### config.mk
export PLATFORM = ihp-sg13g2
export DESIGN_NAME = d7s_seq
export DESIGN_NICKNAME = d
export VERILOG_FILES = /design/src/rtl/d7s_seq.sv
export SDC_FILE = /design/constraint.sdc
export NUM_CORES = 1
export LEC_CHECK = 0
export BUFFER_PORTS_ARGS = -buffer_cell sg13g2_buf_2
export CORE_ASPECT_RATIO = 0.9
export CORE_UTILIZATION = 50
export CTS_CLUSTER_DIAMETER = 150
export DETAILED_ROUTE_END_ITERATION = 10
export PLACE_DENSITY_LB_ADDON = 0.08
export SYNTH_ARGS = -nofsm -noshare
export SYNTH_HDL_FRONTEND = slang
export SYNTH_SLANG_ARGS = --single-unit
### constraint.sdc
create_clock -name clk -period 2.86 [get_ports clk]
set_clock_uncertainty 0.1 [all_clocks]
set_input_delay 0.429 -clock clk [delete_from_list [all_inputs] [get_ports clk]]
set_output_delay 0.429 -clock clk [all_outputs]
set_load 0.005 [all_outputs]
### src/rtl/d7s_seq.sv
// Sequential binary-to-7-segment converter: iterative double-dabble behind a start/ready handshake,
// with leading-zero blanking, optional sign digit and overflow detection.
module d7s_seq #(
  parameter int WIDTH       = 8,
  parameter int DIGITS      = 3,
  parameter int SIGNED      = 0,
  parameter int BLANK_ZEROS = 1,
  parameter int ACTIVE_LOW  = 1
) (
  input  logic                  clk,
  input  logic                  reset,
  input  logic                  start,
  input  logic [WIDTH-1:0]      read_data,
  output logic                  ready,
  output logic                  busy,
  output logic                  done,
  output logic                  overflow,
  output logic [7*DIGITS-1:0]   seg
);
  localparam int ND = (SIGNED != 0) ? DIGITS - 1 : DIGITS;
  localparam int BW = 4 * ND;
  localparam int CW = $clog2(WIDTH + 1);
  localparam logic [7*DIGITS-1:0] BLANK_ALL = (ACTIVE_LOW != 0) ? {7*DIGITS{1'b1}} : {7*DIGITS{1'b0}};

  typedef enum logic [1:0] {S_IDLE, S_SHIFT, S_DONE} state_t;

  state_t              r_state, w_next;
  logic [WIDTH-1:0]    r_mag, w_mag_in;
  logic [BW-1:0]       r_bcd, w_bcd_adj, w_bcd_nxt;
  logic                r_neg, r_ovf, w_carry, w_ovf_nxt;
  logic [CW-1:0]       r_cnt;
  logic [7*DIGITS-1:0] r_seg, w_seg;
  logic                r_overflow, w_accept, w_last, w_lead;

  function automatic logic [6:0] enc(input logic [3:0] d);
    case (d)
      4'd0:    enc = 7'h3F;
      4'd1:    enc = 7'h06;
      4'd2:    enc = 7'h5B;
      4'd3:    enc = 7'h4F;
      4'd4:    enc = 7'h66;
      4'd5:    enc = 7'h6D;
      4'd6:    enc = 7'h7D;
      4'd7:    enc = 7'h07;
      4'd8:    enc = 7'h7F;
      4'd9:    enc = 7'h6F;
      default: enc = 7'h00;
    endcase
  endfunction

  function automatic logic [6:0] pol(input logic [6:0] s);
    return (ACTIVE_LOW != 0) ? ~s : s;
  endfunction

  function automatic logic [BW-1:0] add3(input logic [BW-1:0] b);
    logic [BW-1:0] r;
    r = b;
    for (int k = 0; k < ND; k++)
      if (b[4*k +: 4] >= 4'd5) r[4*k +: 4] = b[4*k +: 4] + 4'd3;
    return r;
  endfunction

  assign w_mag_in  = (SIGNED != 0 && read_data[WIDTH-1]) ? ({WIDTH{1'b0}} - read_data) : read_data;
  assign w_accept  = start && ready;
  assign w_last    = (r_cnt == CW'(1));
  assign w_bcd_adj = add3(r_bcd);
  // The bit leaving the top BCD digit is the decimal carry that no longer fits.
  assign {w_carry, w_bcd_nxt} = {w_bcd_adj, r_mag[WIDTH-1]};
  assign w_ovf_nxt = r_ovf | w_carry;
  assign overflow  = r_overflow;
  assign seg       = r_seg;

  always_comb begin
    w_seg  = BLANK_ALL;
    w_lead = 1'b1;
    for (int k = ND - 1; k >= 0; k--) begin
      if (w_bcd_nxt[4*k +: 4] != 4'd0 || k == 0 || w_ovf_nxt || BLANK_ZEROS == 0) w_lead = 1'b0;
      w_seg[7*k +: 7] = pol(w_lead ? 7'h00 : enc(w_bcd_nxt[4*k +: 4]));
    end
    if (SIGNED != 0) w_seg[7*(DIGITS-1) +: 7] = pol(r_neg ? 7'h40 : 7'h00);
  end

  always_ff @(posedge clk) begin
    if (reset) r_state <= S_IDLE;
    else       r_state <= w_next;
  end

  always_comb begin
    w_next = r_state;
    case (r_state)
      S_IDLE:  if (w_accept) w_next = S_SHIFT;
      S_SHIFT: if (w_last)   w_next = S_DONE;
      S_DONE:  w_next = S_IDLE;
      default: w_next = S_IDLE;
    endcase
  end

  always_comb begin
    ready = (r_state == S_IDLE) && !reset;
    busy  = (r_state == S_SHIFT) || (r_state == S_DONE);
    done  = (r_state == S_DONE);
  end

  always_ff @(posedge clk) begin
    if (reset) begin
      r_seg      <= BLANK_ALL;
      r_overflow <= 1'b0;
      r_ovf      <= 1'b0;
      r_cnt      <= '0;
    end else if (w_accept) begin
      r_ovf <= 1'b0;
      r_cnt <= CW'(WIDTH);
    end else if (r_state == S_SHIFT) begin
      r_ovf <= w_ovf_nxt;
      r_cnt <= r_cnt - CW'(1);
      if (w_last) begin
        r_seg      <= w_seg;
        r_overflow <= w_ovf_nxt;
      end
    end
  end

  always_ff @(posedge clk) begin
    if (w_accept) begin
      r_mag <= w_mag_in;
      r_neg <= (SIGNED != 0) && read_data[WIDTH-1];
      r_bcd <= '0;
    end else if (r_state == S_SHIFT) begin
      r_mag <= {r_mag[WIDTH-2:0], 1'b0};
      r_bcd <= w_bcd_nxt;
    end
  end
endmodule

== Yosys cells after proc, flatten, opt, wreduce, memory -nomap -nowiden ==
Memories as Yosys holds them, arrays and structs flattened.
Index checks and enable logic that the tools add are counted.
W data, S select, Z words.

* $add $sub $neg: 4
* Shift operators: 0
* $lt $le $gt $ge: 3
* Reductions and logical operators: 13
* Multiply operators: 0
* Bitwise logic cells: 5
* Eq/ne operators: 5
* Multiplexer cells: 14
* Div/mod/pow operators: 0

{| class="wikitable"
|+ Operators by type and width
! operator !! count
|-
| $not A7 Y7 || 3
|-
| $mux W4 || 5
|-
| $mux W8 || 2
|-
| $mux W7 || 2
|-
| $add A4 B2 Y4 const B || 3
|-
| $ge A4 B3 Y1 const B || 3
|-
| $reduce_bool A4 Y1 || 2
|-
| $eq A4 B1 Y1 const B || 1
|-
| $mux W2 || 2
|-
| $ne A2 B2 Y1 const B || 2
|-
| $pmux W2 S2 || 1
|-
| $sub A4 B1 Y4 const B || 1
|-
| $logic_or A1 B1 Y1 || 3
|-
| $reduce_and A3 Y1 || 1
|-
| $eq A2 B1 Y1 const B || 1
|-
| $eq A2 B2 Y1 const B || 1
|-
| $logic_and A1 B1 Y1 || 2
|-
| $logic_not A2 Y1 || 1
|-
| $mux W1 || 2
|-
| $reduce_and A2 Y1 || 1
|-
| $reduce_bool A2 Y1 || 1
|-
| $reduce_or A2 Y1 || 1
|-
| $logic_not A1 Y1 || 1
|-
| $not A1 Y1 || 1
|-
| $or A1 B1 Y1 || 1
|}

* Output and inout port bits: 25
* RAM bits: 0
* Memories kept: 3
* Register bits: 49
* Bits in latches: 0
* Input bits: 11
* Logic and storage cells: 55
* Memory bits (read-only): 336

{| class="wikitable"
|+ Memory list
! memory !! words !! width !! rd ports !! clocked after Yosys merged registers in !! wr ports !! RTL line !! text
|-
| (name not given) || 16 || 7 || 1 || 0 || 0 || 36 || <nowiki>case (d)</nowiki>
|-
| (name not given) || 16 || 7 || 1 || 0 || 0 || 36 ||
|-
| (name not given) || 16 || 7 || 1 || 0 || 0 || 36 ||
|}

== Longest topological paths before layout ==
Gate-level depths: netlist (run 1).

* Word-level depth: 8
* Depth in mapped cells: 8
* Mapped depth without buffers: 8

== Least setup slack after synthesis (run 1) ==
Ideal clock, no wire load.

* Kind: input -> register
* From: input reset
* To: register r_bcd[9]
* Data arrival time: 1.223 ns
* Path buffers: 3
* Setup time: 0.119 ns
* Stages on the path: 7
* Slack: 1.418 ns
* Path through: buf_1 -> nor3_1 -> and2_1 -> buf_1 -> nor2_1 -> buf_2 -> a21o_1

* Longest elaborated chain between the ends: 3

{| class="wikitable"
|+ RTL lines
! what !! RTL line !! text
|-
| start, declared || 11 || <nowiki>input logic reset,</nowiki>
|-
| $logic_not A1 Y1 || 99 || <nowiki>ready = (r_state == S_IDLE) && !reset;</nowiki>
|-
| $logic_and A1 B1 Y1 || 99 ||
|-
| net ready || 14 || <nowiki>output logic ready,</nowiki>
|-
| $logic_and A1 B1 Y1 || 64 || <nowiki>assign w_accept = start && ready;</nowiki>
|-
| end signal, assigned || 130 || <nowiki>r_bcd <= w_bcd_nxt;</nowiki>
|-
| end, declared || 29 || <nowiki>logic [BW-1:0] r_bcd, w_bcd_adj, w_bcd_nxt;</nowiki>
|}

The timed path passes the listed nets, and every way through them passes these cells.
A chain may end at the register's enable or synchronous reset.

== Final worst setup path (run 1) ==
* From: register r_bcd[7]
* To: register r_seg[19] (netlist: seg[19])

* Longest elaborated chain between the ends: 6

{| class="wikitable"
|+ RTL lines
! what !! RTL line !! text
|-
| $add A4 B2 Y4 or $ge A4 B3 Y1 (tied branches) || 59 || <nowiki>if (b[4*k +: 4] >= 4'd5) r[4*k +: 4] = b[4*k +: 4] + 4'd3;</nowiki>
|-
| $mux W4 * || 59 ||
|-
| parallel branches: the longest is 2 deep, another holds $mem_v2 Z16 W7 || -- ||
|-
| $mux W7 * || 78 || <nowiki>w_seg[7*k +: 7] = pol(w_lead ? 7'h00 : enc(w_bcd_nxt[4*k +: 4]));</nowiki>
|-
| $not A7 Y7 * || 52 || <nowiki>return (ACTIVE_LOW != 0) ? ~s : s;</nowiki>
|-
| end signal, assigned || 117 || <nowiki>r_seg <= w_seg;</nowiki>
|-
| end, declared || 32 || <nowiki>logic [7*DIGITS-1:0] r_seg, w_seg;</nowiki>
|}

Every way passes the cells marked *.

==> results of run 1 <==
==> worst max-delay path by stage <==
| stage | end | startpoint |
|---|---|---|
| final | seg[19] | r_bcd[7] |
| after global routing | seg[10] | r_state[1] |
| after CTS | seg[14] | r_state[1] |
| after detailed placement | r_bcd[11] | reset |
| after global placement | r_bcd[7] | reset |
| after floorplan | r_bcd[9] | reset |
==> worst max-delay path, cell delays in order, from the launching register on <==
cell and delay (ns):
dfrbpq_1 0.26, inv_1 0.18, xnor2_1 0.28, buf_1 0.22, a221oi_1 0.12, nor3_1 0.11
o21ai_1 0.09
==> final cells by class <==
| type | instances | area (um2) | share of cell area [%] |
|---|---|---|---|
| repair buffers | 78 | 629.6 | 9.549 |
| clock inverters | 7 | 38.10 | 0.5779 |
| clock buffers | 9 | 130.6 | 1.981 |
| multi-input cells | 319 | 2925 | 44.36 |
| inverters | 21 | 114.3 | 1.734 |
| tie cells | 49 | 355.6 | 5.394 |
| flip-flops and latches | 49 | 2400 | 36.41 |
==> sequential cells by signal, indices dropped and copies added, names as in the netlist <==
signal	cells
r_bcd	12
r_state	2
overflow	1
r_ovf	1
seg	21
r_mag	8
r_cnt	4
==> routing by layer <==
layer   vias to the layer above  global-route usage [%]  wire length [um]
Metal5                        -                       0                24
Metal4                        2                  0.1651               296
Metal3                       70                   12.06              4805
Metal2                     1424                   19.15              5742
Metal1                     1668                       -                 -
==> per-stage QoR <==
stage,instances,util [%]
2_1_floorplan,473,-
3_3_place_gp,516,58.20
3_5_place_dp,516,58.20
4_1_cts,532,59.73
5_1_grt,532,59.73
6_report,532,59.73
==> cell families after synthesis <==
kind of cell	synth area share, %
xor gates and xnor gates	3.034
DFF	41.82
and+or+nand+nor	24.88
other	0.1264
AOI/OAI and AO/OA	23.03
buffers and inverters	7.112
==> cells in the mapped netlist <==
cell type and count:
o21ai_1 64, nand2_1 56, dfrbpq_1 49, nor2_1 41, a21oi_1 37, buf_1 29, inv_1 21, nand3_1 18
nor3_1 18, a22oi_1 17, a221oi_1 10, nand2b_1 9, xnor2_1 9, nor2b_1 8, a21o_1 6, and2_1 5
buf_2 4, nand4_1 4, or2_1 4, nor4_1 3, xor2_1 3, buf_8 2, nand3b_1 2, or3_1 2
and3_1 1, nand2_2 1, nor2_2 1, tiehi 1
==> power by group through the flow <==
stage                     logic [W]  registers (W)  clock network [W]
after floorplan            0.000828        0.00111                  0
after global placement     0.000971        0.00115                  0
after detailed placement   0.000990        0.00116                  0
after CTS                  0.000996        0.00115           0.000291
after global routing        0.00113        0.00116           0.000318
final                       0.00101        0.00115           0.000281
==> impl_results.md, run 1 <==
- Vias in the first global route: 3111
- Worst-case reg-to-reg path depth: 6
- Power share of the sequential group: 47.0%
- Cell taking the most area after synthesis: dfrbpq_1
- Final hold vios: 0
- Clk pin slew, worst setup/hold paths: 0.05 ns
- Hold path depth: 2
- Root buf cell: buf_4
- Largest net degree at the start of global routing: 9
- Synth Cell Area: 5741 um2
- Setup tns final: 0 ns
- Post-synth cell types: 28
- DP Wirelength: 8.437 mm
- Slew headroom: 85.80%
- Clock latency on the worst-skew pair: 0.23 ns
- Leak: 303.5 nW
- Total gr overflow: 0
- Post-CTS Setup Repair Bufs: 0
- Critical path type: flip-flop to flip-flop
- Post-Synthesis Cells: 425
- Nets: 538
- Fin area: 6594 um2
- Global-route wire length before repair: 17.87 mm
- ANT cells: 0
- Reg2reg setup slack: 1.38 ns
- Core ar.: 11040 um2
- Initial DRC count: 171
- Final GP Congestion: 0.4735
- Final Setup Violations: 0
- Buffers on Ports: 35
- Commonest cells after routing, fill and taps aside: o21ai_1, nand2_1, dfrbpq_1, tiehi, buf_1
- Post-DP Area: 6425 um2
- Pin slew with the least headroom to its limit: 0.3562 ns
- Final ANT Viol Nets: 0
- Net switching power figure: 0.0008823 W
- Startpoint Class: flip-flop
- Post-Route WL: 10.87 mm
- Via Count: 3164
- Pwr Total: 0.002435 W
- Fin. max-slew vios: 0
- Mapped Avg Cell Area: 13.51 um2
- Required @ worst endpoint: 2.88 ns
- Gr usage total: 7.603%
- Switch share: 36.23%
- CTS tree: done
- Clock sinks: 49
- Hold WC Path Type: flip-flop to flip-flop
- Status: completed
- FMAX: 676.4 MHz
- RSZ-0062 raised after global routing: false
- Synth area leaders: dfrbpq_1, o21ai_1, nand2_1
- R2R Path Start: r_bcd[7]
- First-pass DRT Iterations: 4
- Combinational group share of total power: 41.4%
- Hold WS: 0.1930 ns
- Synth warn: 1
- Clock Power Share: 11.5%
- Fillers: 619
- Layout cell share with drive strength beyond 1: 8.647%
- Hold Crit Endpoint: r_mag[5]
- Critical Path End Type: flip-flop
- Crit-path max FO: 8
- PnR worst setup slack: 1.382 ns
- #FFs+latches synth: 49
- WP data arrival: 1.50 ns
- Site Rows: 26
- DIE AREA: 20220 um2
- Seq/Total Area, Yosys: 41.82%
- Max-fanout violation count: 0
- Worst flop-to-flop path endpoint: seg[19]
- Total CTS buffers: 9
- CTS Buffer Depth: 2
- Synth top area share: 41.82%
- P per Cell Area: 369.4 nW/um2
- Max IR drop VDD: 5224 uV
- Worst setup slack after placement: 1.344 ns
- TAP cells: 0
- Initial antenna violation count: 0
- P_int: 0.001553 W
- Fin crit share: 51.69%
- Max_cap viols: 0
- Drt drc: 0
- Starting Density: 52.01%
- Die Wd: 147.9 um
- Hold buffer count at cts: 0
- Crit path time final: 1.478 ns
- IO Pins: 36
- Area grow syn2layout: 14.85%
- Most common cell after layout, fill and taps aside: o21ai_1
- DR WL/cell: 20.43 um
- Die Y: 136.7 um
- H-tree depth: 3
- Min-delay src: r_mag[5]
- Vias per cell: 5.947
- Post-CTS Resized: 0
Power figures use the tool's default switching activity.
==> run 2, diff against run 1 <==
==> constraint.sdc (replaced) <==
create_clock -name clk -period 1.4 [get_ports clk]
set_clock_uncertainty 0.1 [all_clocks]
set_input_delay 0.21 -clock clk [delete_from_list [all_inputs] [get_ports clk]]
set_output_delay 0.21 -clock clk [all_outputs]
set_load 0.005 [all_outputs]
==> run 2 against run 1 <==
Against the previous run: critical path depth increased by 2; routed wire length rose by 1.4%; largest cell class unchanged; register-to-register slack worse by 1.3 ns; sequential share of layout area fell by 0.98 points; via count grew 0.19%; utilization up 1.7 points; count of clock-buffer cells in the layout did not move; global-route usage grew 0.19 points; die area unchanged; hold slack got worse by 0.15 ns.
==> impl_results.md, run 2 (same netlist as run 1, synthesis figures left out) <==
- Status: completed
- Global-route wire length before repair: 18.32 mm (+2.5%)
- Commonest cells after routing, fill and taps aside: o21ai_1, nand2_1, dfrbpq_1, tiehi, buf_1
- DIE AREA: 20220 um2 (unchanged)
- Buffers on Ports: 35 (unchanged)
- Hold WS: 0.04700 ns (-0.1460 ns)
- IO Pins: 36 (unchanged)
- TAP cells: 0 (unchanged)
- Slew headroom: 87.52% (+1.7 points)
- Vias per cell: 5.743 (-3.4%)
- Fin. max-slew vios: 0 (unchanged)
- Fin crit share: 93.93% (+42 points)
- Area of the multi-input gates: 2925 um2 (unchanged)
- Total CTS buffers: 9 (unchanged)
- DR WL/cell: 19.97 um (-2.2%)
- Post-DP Area: 6597 um2 (+2.7%)
- Max reg flops: 21 (unchanged)
- Max-fanout violation count: 0 (unchanged)
- Site Rows: 26 (unchanged)
- Area grow syn2layout: 18.05%
- Gr usage total: 7.795% (+0.19 points)
- Core ar.: 11040 um2 (unchanged)
- WP data arrival: 1.33 ns (-0.17 ns)
- Critical Path End Type: flip-flop
- Final Setup Violations: 0 (unchanged)
- DP Wirelength: 8.590 mm (+1.8%)
- Most common cell after layout, fill and taps aside: o21ai_1
- Initial antenna violation count: 0 (unchanged)
- Critical path type: flip-flop to flip-flop
- Final GP Congestion: 0.4745 (+0.21%)
- Min-delay src: read_data[0]
- CTS tree: done
- Die Y: 136.7 um (unchanged)
- Clk pin slew, worst setup/hold paths: 0.05 ns (about the same)
- Critical path launch point: r_bcd[4]
- Required @ worst endpoint: 1.42 ns (-1.46 ns)
- Drt drc: 0 (unchanged)
- RSZ-0062 raised after global routing: false
- ANT cells: 0 (unchanged)
- Post-Route WL: 11.02 mm (+1.4%)
- Nets: 558 (+3.7%)
- R2R Path Start: r_bcd[4]
- P per Cell Area: 751.1 nW/um2 (+100%)
- Finished Core Util: 61.39% (+1.7 points)
- Hold WC Path Type: input port to flip-flop
- FMAX: 760.5 MHz (+12%)
- Leak: 283.0 nW (-6.8%)
- Die Wd: 147.9 um (unchanged)
- Setup tns final: 0 ns (unchanged)
- Final ANT Viol Nets: 0 (unchanged)
- FF+latch area: 2400 um2 (unchanged)
- Pin slew with the least headroom to its limit: 0.3129 ns (-0.04325 ns)
- Clock sinks: 49 (unchanged)
- Final hold vios: 0 (unchanged)
- Clock latency on the worst-skew pair: 0.24 ns (about the same)
- Max IR drop VDD: 12330 uV (+140%)
- Initial DRC count: 243 (+42%)
- Largest net degree at the start of global routing: 9 (unchanged)
- Max_cap viols: 0 (unchanged)
- CTS Buffer Depth: 2 (unchanged)
- Total gr overflow: 0 (unchanged)
- Hold buffer count at cts: 0 (unchanged)
- Pwr Total: 0.005090 W (+110%)
- Root buf cell: buf_4
- First-pass DRT Iterations: 4 (unchanged)
- Layout cell share with drive strength beyond 1: 11.05% (+2.4 points)
- Fillers: 664 (+7.3%)
- H-tree depth: 3 (unchanged)
- Vias in the first global route: 3162 (+1.6%)
- Via Count: 3170 (+0.19%)
- Startpoint Class: flip-flop
- Fin area: 6777 um2 (+2.8%)
- Crit-path max FO: 8 (unchanged)
- Starting Density: 52.01% (unchanged)
- Crit path time final: 1.315 ns (-0.1634 ns)
-- run 2: cell types whose count changed in the layout (fill, tap and decap cells not counted), sizes merged --
cell,delta
buf,+20
-- run 2: cell type report --
cell class	count	share of cell area [%]
repair buffers	98	11.97
clock buffers	9	1.928
clock inverters	7	0.5622
tie cells	49	5.248
flip-flops and latches	49	35.42
inverters	21	1.714
multi-input cells	319	43.16
-- run 2: per-layer routing --
| layer | global-route usage [%] | part of all wire, % | routed length (um) |
|---|---|---|---|
| Metal2 | 20.02 | 54 | 5993 |
| Metal3 | 12.19 | 43 | 4725 |
| Metal4 | 0 | 2.3 | 255 |
| Metal5 | 0 | 0.44 | 49 |
-- run 2: per-stage QoR --
step	instances	setup WS, ns
6_report	552	0.08502
5_1_grt	552	0.006124
4_1_cts	552	0.08423
3_5_place_dp	536	0.1081
3_3_place_gp	536	0.09736
2_1_floorplan	473	0.1522
-- run 2: worst max-delay path: stages, from the launching register on --
cell and delay (ns):
dfrbpq_1 0.19, buf_1 0.16, buf_1 0.18, nor2_1 0.12, nand2_1 0.07, a21o_1 0.11, nand2_1 0.07, a221oi_1 0.11
a21oi_1 0.09
-- run 2: final timing paths --
| kind | to | slack, ns | cells past startpoint |
|---|---|---|---|
| max | seg[10] | 0.09 | 8 |
| min | r_mag[0] | 0.05 | 3 |
| max reg2reg | seg[10] | 0.09 | 8 |
| min reg2reg | r_mag[2] | 0.20 | 2 |
-- run 2: power breakdown --
part | total (W) | switching (W) | internal [W]
registers | 0.00230 | 0.000131 | 0.00217
clock network | 0.000584 | 0.000331 | 0.000252
logic | 0.00221 | 0.00137 | 0.000831
total | 0.00509 | 0.00184 | 0.00325
-- run 2: repair_timing --
action,CTS,global route
resized for setup,0,6
setup buffers,0,0
setup endpoints to repair,0,6
